### src/rtl/piso_serializer.sv
// Parallel-in/serial-out stage: accepts a WIDTH-bit word over valid/ready and
// emits it one bit per shift_en slot, reloading on the last slot with no bubble.
module piso_serializer #(
    parameter int WIDTH     = 4,
    parameter bit MSB_FIRST = 1'b1
) (
    input  logic             clk,
    input  logic             reset,
    input  logic [WIDTH-1:0] load_data,
    input  logic             load_valid,
    output logic             load_ready,
    input  logic             shift_en,
    output logic             serial_out,
    output logic             serial_valid,
    output logic             last_bit
);

    localparam int CNT_W = $clog2(WIDTH);

    typedef enum logic {
        IDLE,
        SHIFT
    } state_t;

    state_t             r_state;
    logic [WIDTH-1:0]   r_shreg;
    logic [CNT_W-1:0]   r_cnt;
    logic               r_valid;

    logic               w_last;
    logic               w_accept;
    logic               w_consume;

    assign w_last     = (r_state == SHIFT) && (r_cnt == CNT_W'(WIDTH - 1));
    // Gated by reset so no word can be taken while reset is being applied
    assign load_ready = reset && ((r_state == IDLE) || (w_last && shift_en));
    assign w_accept   = load_valid && load_ready;
    assign w_consume  = (r_state == SHIFT) && shift_en;

    // shreg is zero whenever idle, so the output bit is 0 outside a word
    assign serial_out   = MSB_FIRST ? r_shreg[WIDTH-1] : r_shreg[0];
    assign serial_valid = r_valid;
    assign last_bit     = w_last;

    always_ff @(posedge clk) begin
        if (!reset) begin
            r_state <= IDLE;
            r_shreg <= '0;
            r_cnt   <= '0;
            r_valid <= 1'b0;
        end else if (w_accept) begin
            r_state <= SHIFT;
            r_shreg <= load_data;
            r_cnt   <= '0;
            r_valid <= 1'b1;
        end else if (w_consume) begin
            if (w_last) begin
                r_state <= IDLE;
                r_shreg <= '0;
                r_cnt   <= '0;
                r_valid <= 1'b0;
            end else begin
                r_shreg <= MSB_FIRST ? {r_shreg[WIDTH-2:0], 1'b0}
                                     : {1'b0, r_shreg[WIDTH-1:1]};
                r_cnt   <= r_cnt + CNT_W'(1);
            end
        end
    end

endmodule

### config.mk
export PLATFORM = asap7
export DESIGN_NAME = piso_serializer
export DESIGN_NICKNAME = d
export VERILOG_FILES = /design/src/rtl/piso_serializer.sv
export SDC_FILE = /design/constraint.sdc
export NUM_CORES = 1
export LEC_CHECK = 0
export BUFFER_PORTS_ARGS = -buffer_cell BUFx2_ASAP7_75t_R
export CORE_AREA = 1 1 5.1 5.3
export CORNER = WC
export DETAILED_ROUTE_END_ITERATION = 10
export DIE_AREA = 0 0 6.1 6.3
export SLEW_MARGIN = 20
export SYNTH_ARGS = -nofsm -noshare
export SYNTH_HDL_FRONTEND = slang
export SYNTH_SLANG_ARGS = --single-unit
### constraint.sdc
# times in ps, capacitances in fF
create_clock -name clk -period 320 [get_ports clk]
set_input_delay 96 -clock clk [delete_from_list [all_inputs] [get_ports clk]]
set_output_delay 96 -clock clk [all_outputs]
set_load 1 [all_outputs]
* Word level (Yosys, flattened, before mapping)
Cells that the tools add are included. W data, S select, Z words.
Storage, ports and cells: bits of input ports 8, word-level logic and storage cells 24, register bits after elaboration 7
Operators by class: equal/unequal tests 1, reductions and logical operators 10, bitwise gates (word level) 2, $add $sub $neg 1, multiplexer cells 7
Operators by type and width (number):
- $mux W4 | 3
- $logic_and A1 B1 Y1 | 5
- $reduce_bool A2 Y1 | 2
- $mux W1 | 3
- $add A2 B1 Y2 const B | 1
- $eq A2 B2 Y1 const B | 1
- $mux W2 | 1
- $not A1 Y1 | 2
- $reduce_and A2 Y1 | 1
- $reduce_or A2 Y1 | 1
- $logic_or A1 B1 Y1 | 1

* Longest topological paths before layout
Gate-level depths: netlist of the first run.
depth after elaboration 8, depth in mapped cells 6

* Worst setup path after synthesis of the first run
OpenSTA, ideal clock, no wires.
path kind register -> output, start reg r_cnt[0], end out load_ready, setup slack 9.0 ps, buffers on the path 0, arrival time 215.0 ps, data required time 224.0 ps, cell stages (with the launch flop) 4, path through DFFHQNx1 NOR2x2 AO21x2 AND2x2
On the way: longest elaborated chain between the ends 5
Ends and longest elaborated chain:
- start, declared | RTL line 27 | logic [CNT_W-1:0] r_cnt;
- start signal, assigned | RTL line 65 | r_cnt <= r_cnt + CNT_W'(1);
- $eq A2 B2 Y1 | RTL line 34 | assign w_last = (r_state == SHIFT) && (r_cnt == CNT_W'(WIDTH - 1));
- $logic_and A1 B1 Y1 | RTL line 34
- $logic_and A1 B1 Y1 | RTL line 36 | assign load_ready = reset && ((r_state == IDLE) || (w_last && shift_en));
- $logic_or A1 B1 Y1 | RTL line 36
- $logic_and A1 B1 Y1 | RTL line 36
- end, declared | RTL line 11 | output logic load_ready,
Every way passes these cells.

* Worst setup path in the final report of the first run
start reg r_cnt[0], end out last_bit
On the way: longest elaborated chain between the ends 2
Ends and longest elaborated chain:
- $eq A2 B2 Y1 | RTL line 34
- $logic_and A1 B1 Y1 | RTL line 34
- end, declared | RTL line 15 | output logic last_bit
Every way passes these cells.

==> summary.md, run 1 <==
| Metric | Value |
|---|---|
| Post-DP HPWL | a little over 80 µm |
| Post-synth ARST share | 0 |
| Final worst-path cycle share | 1.15 |
| Critical-path maximum fanout | 2 |
| Crit-path slowest cell | DFFHQNx1 |
| Worst path most repeated cell | BUFx3 |
| CTS clock-pin slew for the worst setup and hold paths | about 24 ps |
| Minimum clock period | roughly 370 ps |
| RSZ-0062 raised after global routing | yes |
| Slew @ Worst Pin | approximately 56 ps |
| Pwr dens | approximately 6200 nW/µm² |
| Mean area per synthesized cell | approximately 0.14 µm² |
| CTS Buffer Depth | 2 |
| Vias in the first global route | approximately 470 |
| Sequential area share after synthesis | 0.341 |
| Post-synth top cells | DFFHQNx1, OR3x1, BUFx6f, INVx1 |
| Post-route setup TNS | -112 ps |
| Worst Setup Start Kind | flop |
| Comb pwr share | 0.202 |
| # H-tree levels | 1 |
| PortBufs | 11 |
| Arrival time at the worst endpoint | roughly 270 ps |
| Area growth syn-to-layout | 36.3% |
| Main combinational cell family by area after synthesis | compound AO/OA/AOI/OAI gates |
| Share of layout cells above drive strength 1 | 0.585 |
| Int Power | ~0.037 mW |
| Wirelength, routed | 103 µm |
| Maxcap violations | 0 |
| Yosys cell types | 19 |
| CP required | roughly 220 ps |
| Nets | 74 |
| Gr ovfl total | 0 |
| CTS tree | done |
| HP Class | primary input to flop |
| Die Y | ~6.3 µm |
| Slew Viols, Final | 0 |
| Worst setup EP type | output port |
| Clock Skews | about 3 ps |
| Fmax | between 2000 and 3000 MHz |
| Die area | around 38 µm² |
| Compound-Gate Fraction of Synth Area | 0.251 |
| Final hold violations | 0 |
| Reg power frac | 0.452 |
| Failing checks | negative setup slack |
| Final ANT Viol Nets | 0 |
| Syn_nets | 52 |
| Post-synth top area share | 0.341 |
| Routability cong. | 0.473 |
| Clk Latency, worst-skew pair | about 55 ps |
| Total number of vias | 449 |
| Top cells by area, synth | DFFHQNx1, BUFx6f, OR3x1 |
| Cell row count | 15 |
| Number of remaining DRC errors | 0 |
| I/O pin cnt | 12 |
| Global-route usage over all layers | 0.0385 |
| Setup CP Type | flop to output port |
| Top_reg_cell synth | DFFHQNx1 |
| Clock share of power | 0.345 |
| WL/cell | 1.08 µm |
| CTS Buf Count | 3 |
| Clk root buf | BUFx2 |
| Xor/xnor cell area share of the yosys netlist | 0.0268 |
| Largest net degree at the start of global routing | 8 |
| Synthesized-area fraction occupied by adder cells | 0 |
| Max incr delay on CP | 94 ps |
| LEAKAGE | between 90 and 100 nW |
| Chip Width | slightly above 6 µm |
| Core ar. | 16.4 µm² |
| Yosys warnings | 1 |
| Relative slew slack | 0.825 |
| Initial Utilization | 0.365 |
| Most numerous cell in the Yosys netlist | DFFHQNx1 |
| Switching share of power | 0.260 |
| Pre-Repair DR Iteration Count | 2 |
| # diodes | 0 |
| Largest area contributor in the netlist | DFFHQNx1 |
| First-pass GRT wire length | approximately 180 µm |
| Mapped Area | 5.99 µm² |
| Vias per std cell | approximately 4.7 |
| VDD IR max | 1.45 mV |
| Tot Pwr | ~0.051 mW |
| Synth Instances | 44 |
| Final setup fails | 3 |
| Simple-gate area share of the yosys netlist | 0.241 |
| Status | finished with violations |
| Sw Pwr | 0.0132 mW |
| Synth Register Bits | 7 |
| CP Cell Sequence | BUFx3 > OR3x1 > INVx1 > BUFx3 |
| DR iter-0 viols | 2 |
| Final worst setup slack | -48.1 ps |
| Clock Sinks | 7 |
[path summary, 6_finish.rpt]
check / from / endpoint / slack, ps / depth (start not counted)
max reg2reg: r_cnt[0]$_SDFFE_PP0P_ / r_cnt[1]$_SDFFE_PP0P_ / 3 / 5
min: load_valid / serial_valid$_SDFFE_PN0P_ / 87 / 2
min reg2reg: r_shreg[0]$_SDFFE_PN0P_ / r_shreg[0]$_SDFFE_PN0P_ / 116 / 2
max: r_cnt[0]$_SDFFE_PP0P_ / last_bit / -48 / 4
[layout make-up]
cell class / instances / area, µm²
Clock buffer: 4 / 0.292
Multi-Input combinational cell: 28 / 3.11
Timing Repair Buffer: 21 / 1.59
Fill cell: 93 / 8.24
Sequential cell: 7 / 2.04
Inverter: 5 / 0.262
Tap cell: 30 / 0.875
[cells by family (layout without fill, tap and decap cells)]
kind of cell              after synthesis  after routing
AOI/OAI and AO/OA                      12             12
DFF                                     7              7
and+or+nand+nor                        15             15
xor gates and xnor gates                1              1
buffers and inverters                   9             30
[per-stage QoR]
stage	instance area (µm²)	worst slack [ps]	instances	hold slack, ps	utilization
floorplan	5.99	9.00	44	98.9	-
global placement	7.60	1.77	88	116	0.463
CTS	8.16	-50.6	95	86.8	0.498
detailed placement	7.60	2.47	88	116	0.463
finish	8.16	-48.1	95	86.6	0.498
global route	8.16	-57.3	95	84.9	0.498
[layer usage]
| layer | global-route usage | wire [µm] | vias up |
|---|---|---|---|
| M7 | 0 | 0 | - |
| M6 | 0 | 0 | 0 |
| M5 | 0.0250 | 4 | 0 |
| M4 | 0.0195 | 8 | 8 |
| M3 | 0.0716 | 50 | 20 |
| M2 | 0.0738 | 39 | 228 |
| M1 | - | - | 193 |
[state kept, by name, summed over array words and instances, names as in the netlist]
register and cells:
r_cnt 2, r_shreg 4, serial_valid 1
[timing repair]
item / CTS / global route
gates resized for setup: 4 / 0
setup buffers: 3 / 0
endpoints found under the setup margin: 3 / 4
gates cloned: 0 / 0
hold buffers: 0 / 0
pin swaps: 3 / 4
[layout by cell type (no fill, tap or decap)]
| master | netlist | final |
|---|---|---|
| NAND2x1 | 1 | 1 |
| INVx4 | 1 | 1 |
| OAI21x1 | 1 | 1 |
| AO21x2 | 1 | 1 |
| OA211x2 | 3 | 3 |
| NOR2x2 | 1 | 1 |
| BUFx2 | 0 | 21 |
| AND2x4 | 1 | 1 |
| OAI22x1 | 3 | 3 |
| AOI211x1 | 1 | 1 |
| AND3x1 | 2 | 2 |
| AND4x1 | 1 | 1 |
| DFFHQNx1 | 7 | 7 |
| INVx1 | 4 | 4 |
| OA21x2 | 2 | 2 |
| AOI21x1 | 1 | 1 |
| XOR2x2 | 1 | 1 |
| BUFx3 | 0 | 4 |
| OR3x1 | 6 | 6 |
| AND2x2 | 3 | 3 |
[critical path: cells and delay by family (launching register included)]
kind	cells	cell delay, ps
AND/OR/NAND/NOR	1	44
buffers and inverters	3	78
flip-flops	1	94
[power by group through the flow]
stage	sequential, mW	combinational, mW	clock [mW]
after detailed placement	0.0236	0.00964	0
after global placement	0.0236	0.00964	0
after CTS	0.0228	0.0103	0.0177
after floorplan	0.0234	0.00791	0
after global routing	0.0229	0.0108	0.0188
final	0.0229	0.0102	0.0175
No activity file was read; power rests on OpenSTA's default activity.
==> run 2, diff against run 1 <==
Settings changed: CELL_PAD_IN_SITES_DETAIL_PLACEMENT from default to 1, CELL_PAD_IN_SITES_GLOBAL_PLACEMENT from default to 2, CORE_AREA 1 1 5.1 5.3 to default, CORE_UTILIZATION from default to 32, DIE_AREA 0 0 6.1 6.3 to default, PLACE_DENSITY_LB_ADDON from default to 0.1.
==> summary.md, run 2 (synthesized netlist as in run 1, its figures left out) <==
| Metric | Value |
|---|---|
| Die area | around 40 µm² |
| Gr ovfl total | 0 |
| Chip Width | 6.33 µm |
| Arrival time at the worst endpoint | roughly 270 ps |
| Fmax | 2700 MHz |
| Initial Utilization | 0.347 |
| Final hold violations | 0 |
| Routability cong. | about 0.46 |
| Worst path buffer plus inverter count | 1 |
| Clk Latency, worst-skew pair | 55 ps |
| Die Y | approximately 6.3 µm |
| Number of remaining DRC errors | 0 |
| Critical-path maximum fanout | 2 |
| First-pass GRT wire length | approximately 210 µm |
| # diodes | 0 |
| Status | finished with violations |
| LEAKAGE | 108 nW |
| Vias per std cell | between 4 and 5 |
| M2 WL | 50 µm |
| Failing checks | negative setup slack |
| Pre-Repair DR Iteration Count | 2 |
| Cell row count | 15 |
| PortBufs | 11 |
| CTS Buf Count | 3 |
| Pwr dens | between 6000 and 7000 nW/µm² |
| Global-route usage over all layers | 0.0407 |
| Post-route setup TNS | -228 ps |
| I/O pin cnt | 12 |
| HP Class | primary input to flop |
| CTS clock-pin slew for the worst setup and hold paths | ~25 ps |
| Tot Pwr | between 0.05 and 0.06 mW |
| Most flop-heavy register | r_shreg |
| Wirelength, routed | 122 µm |
| Design Area, Final | between 8 and 9 µm² |
| WL/cell | 1.23 µm |
| Nets | just under 80 |
| Crit-path slowest cell | DFFHQNx1 |
| Worst setup EP type | output port |
| Post-DP HPWL | approximately 94 µm |
| Vias in the first global route | approximately 510 |
| DR iter-0 viols | 5 |
| Final ANT Viol Nets | 0 |
| CTS Buffer Depth | 2 |
| Final worst setup slack | -49.8 ps |
| Post-DP Area | about 7.7 µm² |
| VDD IR max | ~1.7 mV |
| Maxcap violations | 0 |
| Largest net degree at the start of global routing | 8 |
| CP required | roughly 220 ps |
| Total number of vias | about 470 |
| Relative slew slack | 0.818 |
| Max incr delay on CP | ~94 ps |
| CP Cell Sequence | NOR2x2 > AO21x2 > AND2x2 > BUFx3 |
| Commonest non-fill, non-tap cells in the layout | BUFx2, BUFx3, DFFHQNx1 |
| Max FFs per register | 4 |
| Worst Setup Start Kind | flop |
| Slew Viols, Final | 0 |
| Final setup fails | 7 |
| Slew @ Worst Pin | approximately 58 ps |
| WL M4 | around 10 µm |
| M3 routed WL | between 50 and 60 µm |
| RSZ-0062 raised after global routing | yes |
| Final worst-path cycle share | 1.16 |
| Clk root buf | BUFx2 |
| Clock Sinks | 7 |
| Area growth syn-to-layout | 41.9% |
| CTS tree | done |
| Core ar. | between 15 and 20 µm² |
| Minimum clock period | around 370 ps |
| Top delay family on crit path | flip-flops |
| Setup CP Type | flop to output port |
| # H-tree levels | 1 |
| Commonest non-fill, non-tap cell in the layout | BUFx2 |
| Share of layout cells above drive strength 1 | 0.609 |
| Clock Skews | around 3.2 ps |
[run 2: changes by cell type in the layout (fill, tap and decap cells not counted), sizes merged]
| cell | delta |
|---|---|
| BUF | +4 |
[run 2: routing by layer]
layer / up-vias / part of all wire / global-route usage
M5: 0 / 0.025 / 0.0200
M3: 18 / 0.48 / 0.0751
M7: - / 0 / 0
M4: 8 / 0.082 / 0.0247
M6: 0 / 0 / 0
M2: 239 / 0.41 / 0.0812
M1: 201 / - / -
[run 2: final timing paths]
check             slack [ps]               startpoint                 endpoint  cells past startpoint
setup / recovery         -50    r_cnt[0]$_SDFFE_PP0P_               load_ready                      4
hold / removal            80                    reset  r_shreg[0]$_SDFFE_PN0P_                      2
setup reg to reg         -42    r_cnt[0]$_SDFFE_PP0P_  r_shreg[2]$_SDFFE_PN0P_                      7
hold reg to reg          118  r_shreg[0]$_SDFFE_PN0P_  r_shreg[0]$_SDFFE_PN0P_                      2
[run 2: cell type report]
type,instances,area (µm²)
flip-flops and latches,7,2.04
repair buffers,25,1.92
inverters,5,0.262
well taps,30,0.875
fillers,136,8.78
clock buffers,4,0.292
multi-input cells,28,3.11
[run 2: report_power, final]
part | leakage (nW) | switching, mW | internal (mW)
sequential | 18.8 | 0.000998 | 0.0218
combinational | 85.7 | 0.00462 | 0.00592
clock | 3.77 | 0.00790 | 0.00979
[run 2: metrics by stage]
stage	hold slack (ps)	utilization	setup slack, ps	std cells
after floorplan	98.9	-	9.00	44
after global placement	117	0.444	2.45	89
after detailed placement	119	0.444	2.22	89
after CTS	78.7	0.481	-51.6	97
after global routing	79.5	0.492	-59.1	99
final	79.9	0.492	-49.8	99
[run 2: what timing repair did]
action / in CTS / in global routing
resized for setup: 4 / 3
hold buffers: 0 / 0
endpoints found under the setup margin: 3 / 7
setup buffers: 4 / 3
pin swaps: 3 / 8
==> run 3, diff against run 2 <==
==> constraint.sdc (replaced) <==
# times in ps, capacitances in fF
create_clock -name clk -period 320 [get_ports clk]
set_input_delay 48 -clock clk [delete_from_list [all_inputs] [get_ports clk]]
set_output_delay 48 -clock clk [all_outputs]
set_load 1 [all_outputs]
==> summary.md, run 3 (synthesized netlist as in run 1, its figures left out) <==
| Metric | Value |
|---|---|
| Setup WS pre-CTS | between 20 and 25 ps |
| I/O pin cnt | 12 |
| Setup CP Type | flop to output port |
| Clock Skews | approximately 2.9 ps |
| Sw Pwr | between 0.01 and 0.015 mW |
| Hold Crit Depth | 2 |
| Clk Latency, worst-skew pair | ~54 ps |
| Fin cells | between 90 and 100 |
| Clock share of power | 0.336 |
| Chip Width | roughly 6.3 µm |
| Commonest non-fill, non-tap cells in the layout | BUFx2, OR3x1, DFFHQNx1 |
| Critical-path maximum fanout | 4 |
| Largest net degree at the start of global routing | 10 |
| WL/cell | between 1 and 1.5 µm |
| Layout filler cell count | 134 |
| Nets | 74 |
| CTS Buffer Depth | 2 |
| R2r worst-path depth | 5 |
| Cell row count | 15 |
| Commonest non-fill, non-tap cell in the layout | BUFx2 |
| Design Area, Final | roughly 8.3 µm² |
| Global-route usage over all layers | 0.0433 |
| CP required | roughly 270 ps |
| Reg power frac | 0.449 |
| Tot Pwr | between 0.05 and 0.06 mW |
| RSZ-0062 raised after global routing | yes |
| DR iter-0 viols | 0 |
| Slew Viols, Final | 0 |
| Routability cong. | 0.462 |
| Initial Utilization | 0.347 |
| LEAKAGE | 103 nW |
| # H-tree levels | 1 |
| Worst Setup Start Kind | flop |
| Area growth syn-to-layout | 38.7% |
| Clk root buf | BUFx2 |
| Arrival time at the worst endpoint | approximately 270 ps |
| PortBufs | 11 |
| Clock Sinks | 7 |
| Dpl cells | 81 |
| Final hold violations | 0 |
| Final ANT Viol Nets | 0 |
| Failing checks | negative setup slack |
| Gr ovfl total | 0 |
| VDD IR max | ~2.6 mV |
| Worst setup EP type | output port |
| Final worst setup slack | -1.30 ps |
| # diodes | 0 |
| Most flop-heavy register | r_shreg |
| Maxcap violations | 0 |
| Share of layout cells above drive strength 1 | 0.600 |
| Core ar. | about 17 µm² |
| CTS Buf Count | 3 |
| Fmax | 3110 MHz |
| Final setup fails | 1 |
| Post-DP HPWL | approximately 87 µm |
| Minimum clock period | ~320 ps |
| Max FFs per register | 4 |
| Slew @ Worst Pin | between 50 and 60 ps |
| Pre-Repair DR Iteration Count | 1 |
| Comb pwr share | 0.215 |
| Final worst-path cycle share | 1.00 |
| Int Power | 0.0378 mW |
| Reg2reg setup slack | ~18 ps |
| CTS tree | done |
| First-pass GRT wire length | 216 µm |
| Post-DP Area | between 7 and 8 µm² |
| Total number of vias | between 400 and 500 |
| CTS clock-pin slew for the worst setup and hold paths | around 23 ps |
| Vias per std cell | 4.84 |
| HP Class | primary input to flop |
| Die area | approximately 40 µm² |
| Post-route setup TNS | -1.30 ps |
| Wirelength, routed | 122 µm |
| Die Y | between 6 and 7 µm |
| Switching share of power | 0.257 |
| Status | finished with violations |
| Vias in the first global route | around 480 |
| Relative slew slack | 0.816 |
| Crit-path slowest cell | DFFHQNx2 |
| Pwr dens | 6150 nW/µm² |
| Number of remaining DRC errors | 0 |
| CP Cell Sequence | BUFx6f > OR3x1 > INVx1 > BUFx3 |
| Max incr delay on CP | between 100 and 150 ps |
## run 3: worst paths after layout
check / endpoint / start
max: last_bit / serial_valid$_SDFFE_PN0P_
min: r_cnt[1]$_SDFFE_PP0P_ / reset
max reg2reg: r_shreg[2]$_SDFFE_PN0P_ / r_cnt[0]$_SDFFE_PP0P_
min reg2reg: r_shreg[0]$_SDFFE_PN0P_ / r_shreg[0]$_SDFFE_PN0P_
## run 3: layout make-up
class                   count  area, µm²  share of cell area
clock buffers               4      0.292              0.0351
inverters                   5      0.262              0.0316
multi-input cells          28       3.16               0.381
flip-flops and latches      7       2.06               0.247
well taps                  30      0.875               0.105
repair buffers             21       1.66               0.200
## run 3: what timing repair did
action / 4_1_cts / 5_1_grt
endpoints found under the setup margin: 2 / 5
hold endpoints to repair: 0 / 0
setup buffers: 9 / 1
pin swaps: 2 / 2
cloned: 0 / 0
gates resized for setup: 6 / 1
hold buffers: 0 / 0
## run 3: critical path: cells and delay by family, from the launching register on
kind                   cells  cell delay, ps
buffers and inverters      3              75
flip-flops                 1             102
AND/OR/NAND/NOR            1              41
## run 3: routing by layer
layer / vias up / wire length (µm) / global-route usage / share of wire
M3: 19 / 57 / 0.0837 / 0.47
M4: 8 / 12 / 0.0361 / 0.098
M1: 193 / - / - / -
M6: 0 / 0 / 0 / 0
M5: 0 / 3 / 0.0116 / 0.025
M7: - / 0 / 0 / 0
M2: 240 / 49 / 0.0813 / 0.40
## run 3: power groups by stage
| stage | Clock, mW | Sequential [mW] | Combinational, mW |
|---|---|---|---|
| after global placement | 0 | 0.0239 | 0.00834 |
| after CTS | 0.0174 | 0.0229 | 0.0108 |
| after floorplan | 0 | 0.0234 | 0.00791 |
| after detailed placement | 0 | 0.0240 | 0.00844 |
| final | 0.0172 | 0.0229 | 0.0110 |
| after global routing | 0.0182 | 0.0230 | 0.0116 |
## run 3: per-stage QoR
stage / utilization / hold slack, ps
after floorplan: - / 50.9
after global placement: 0.410 / 95.0
after detailed placement: 0.410 / 96.4
after CTS: 0.473 / 35.6
after global routing: 0.481 / 36.9
final: 0.481 / 37.5
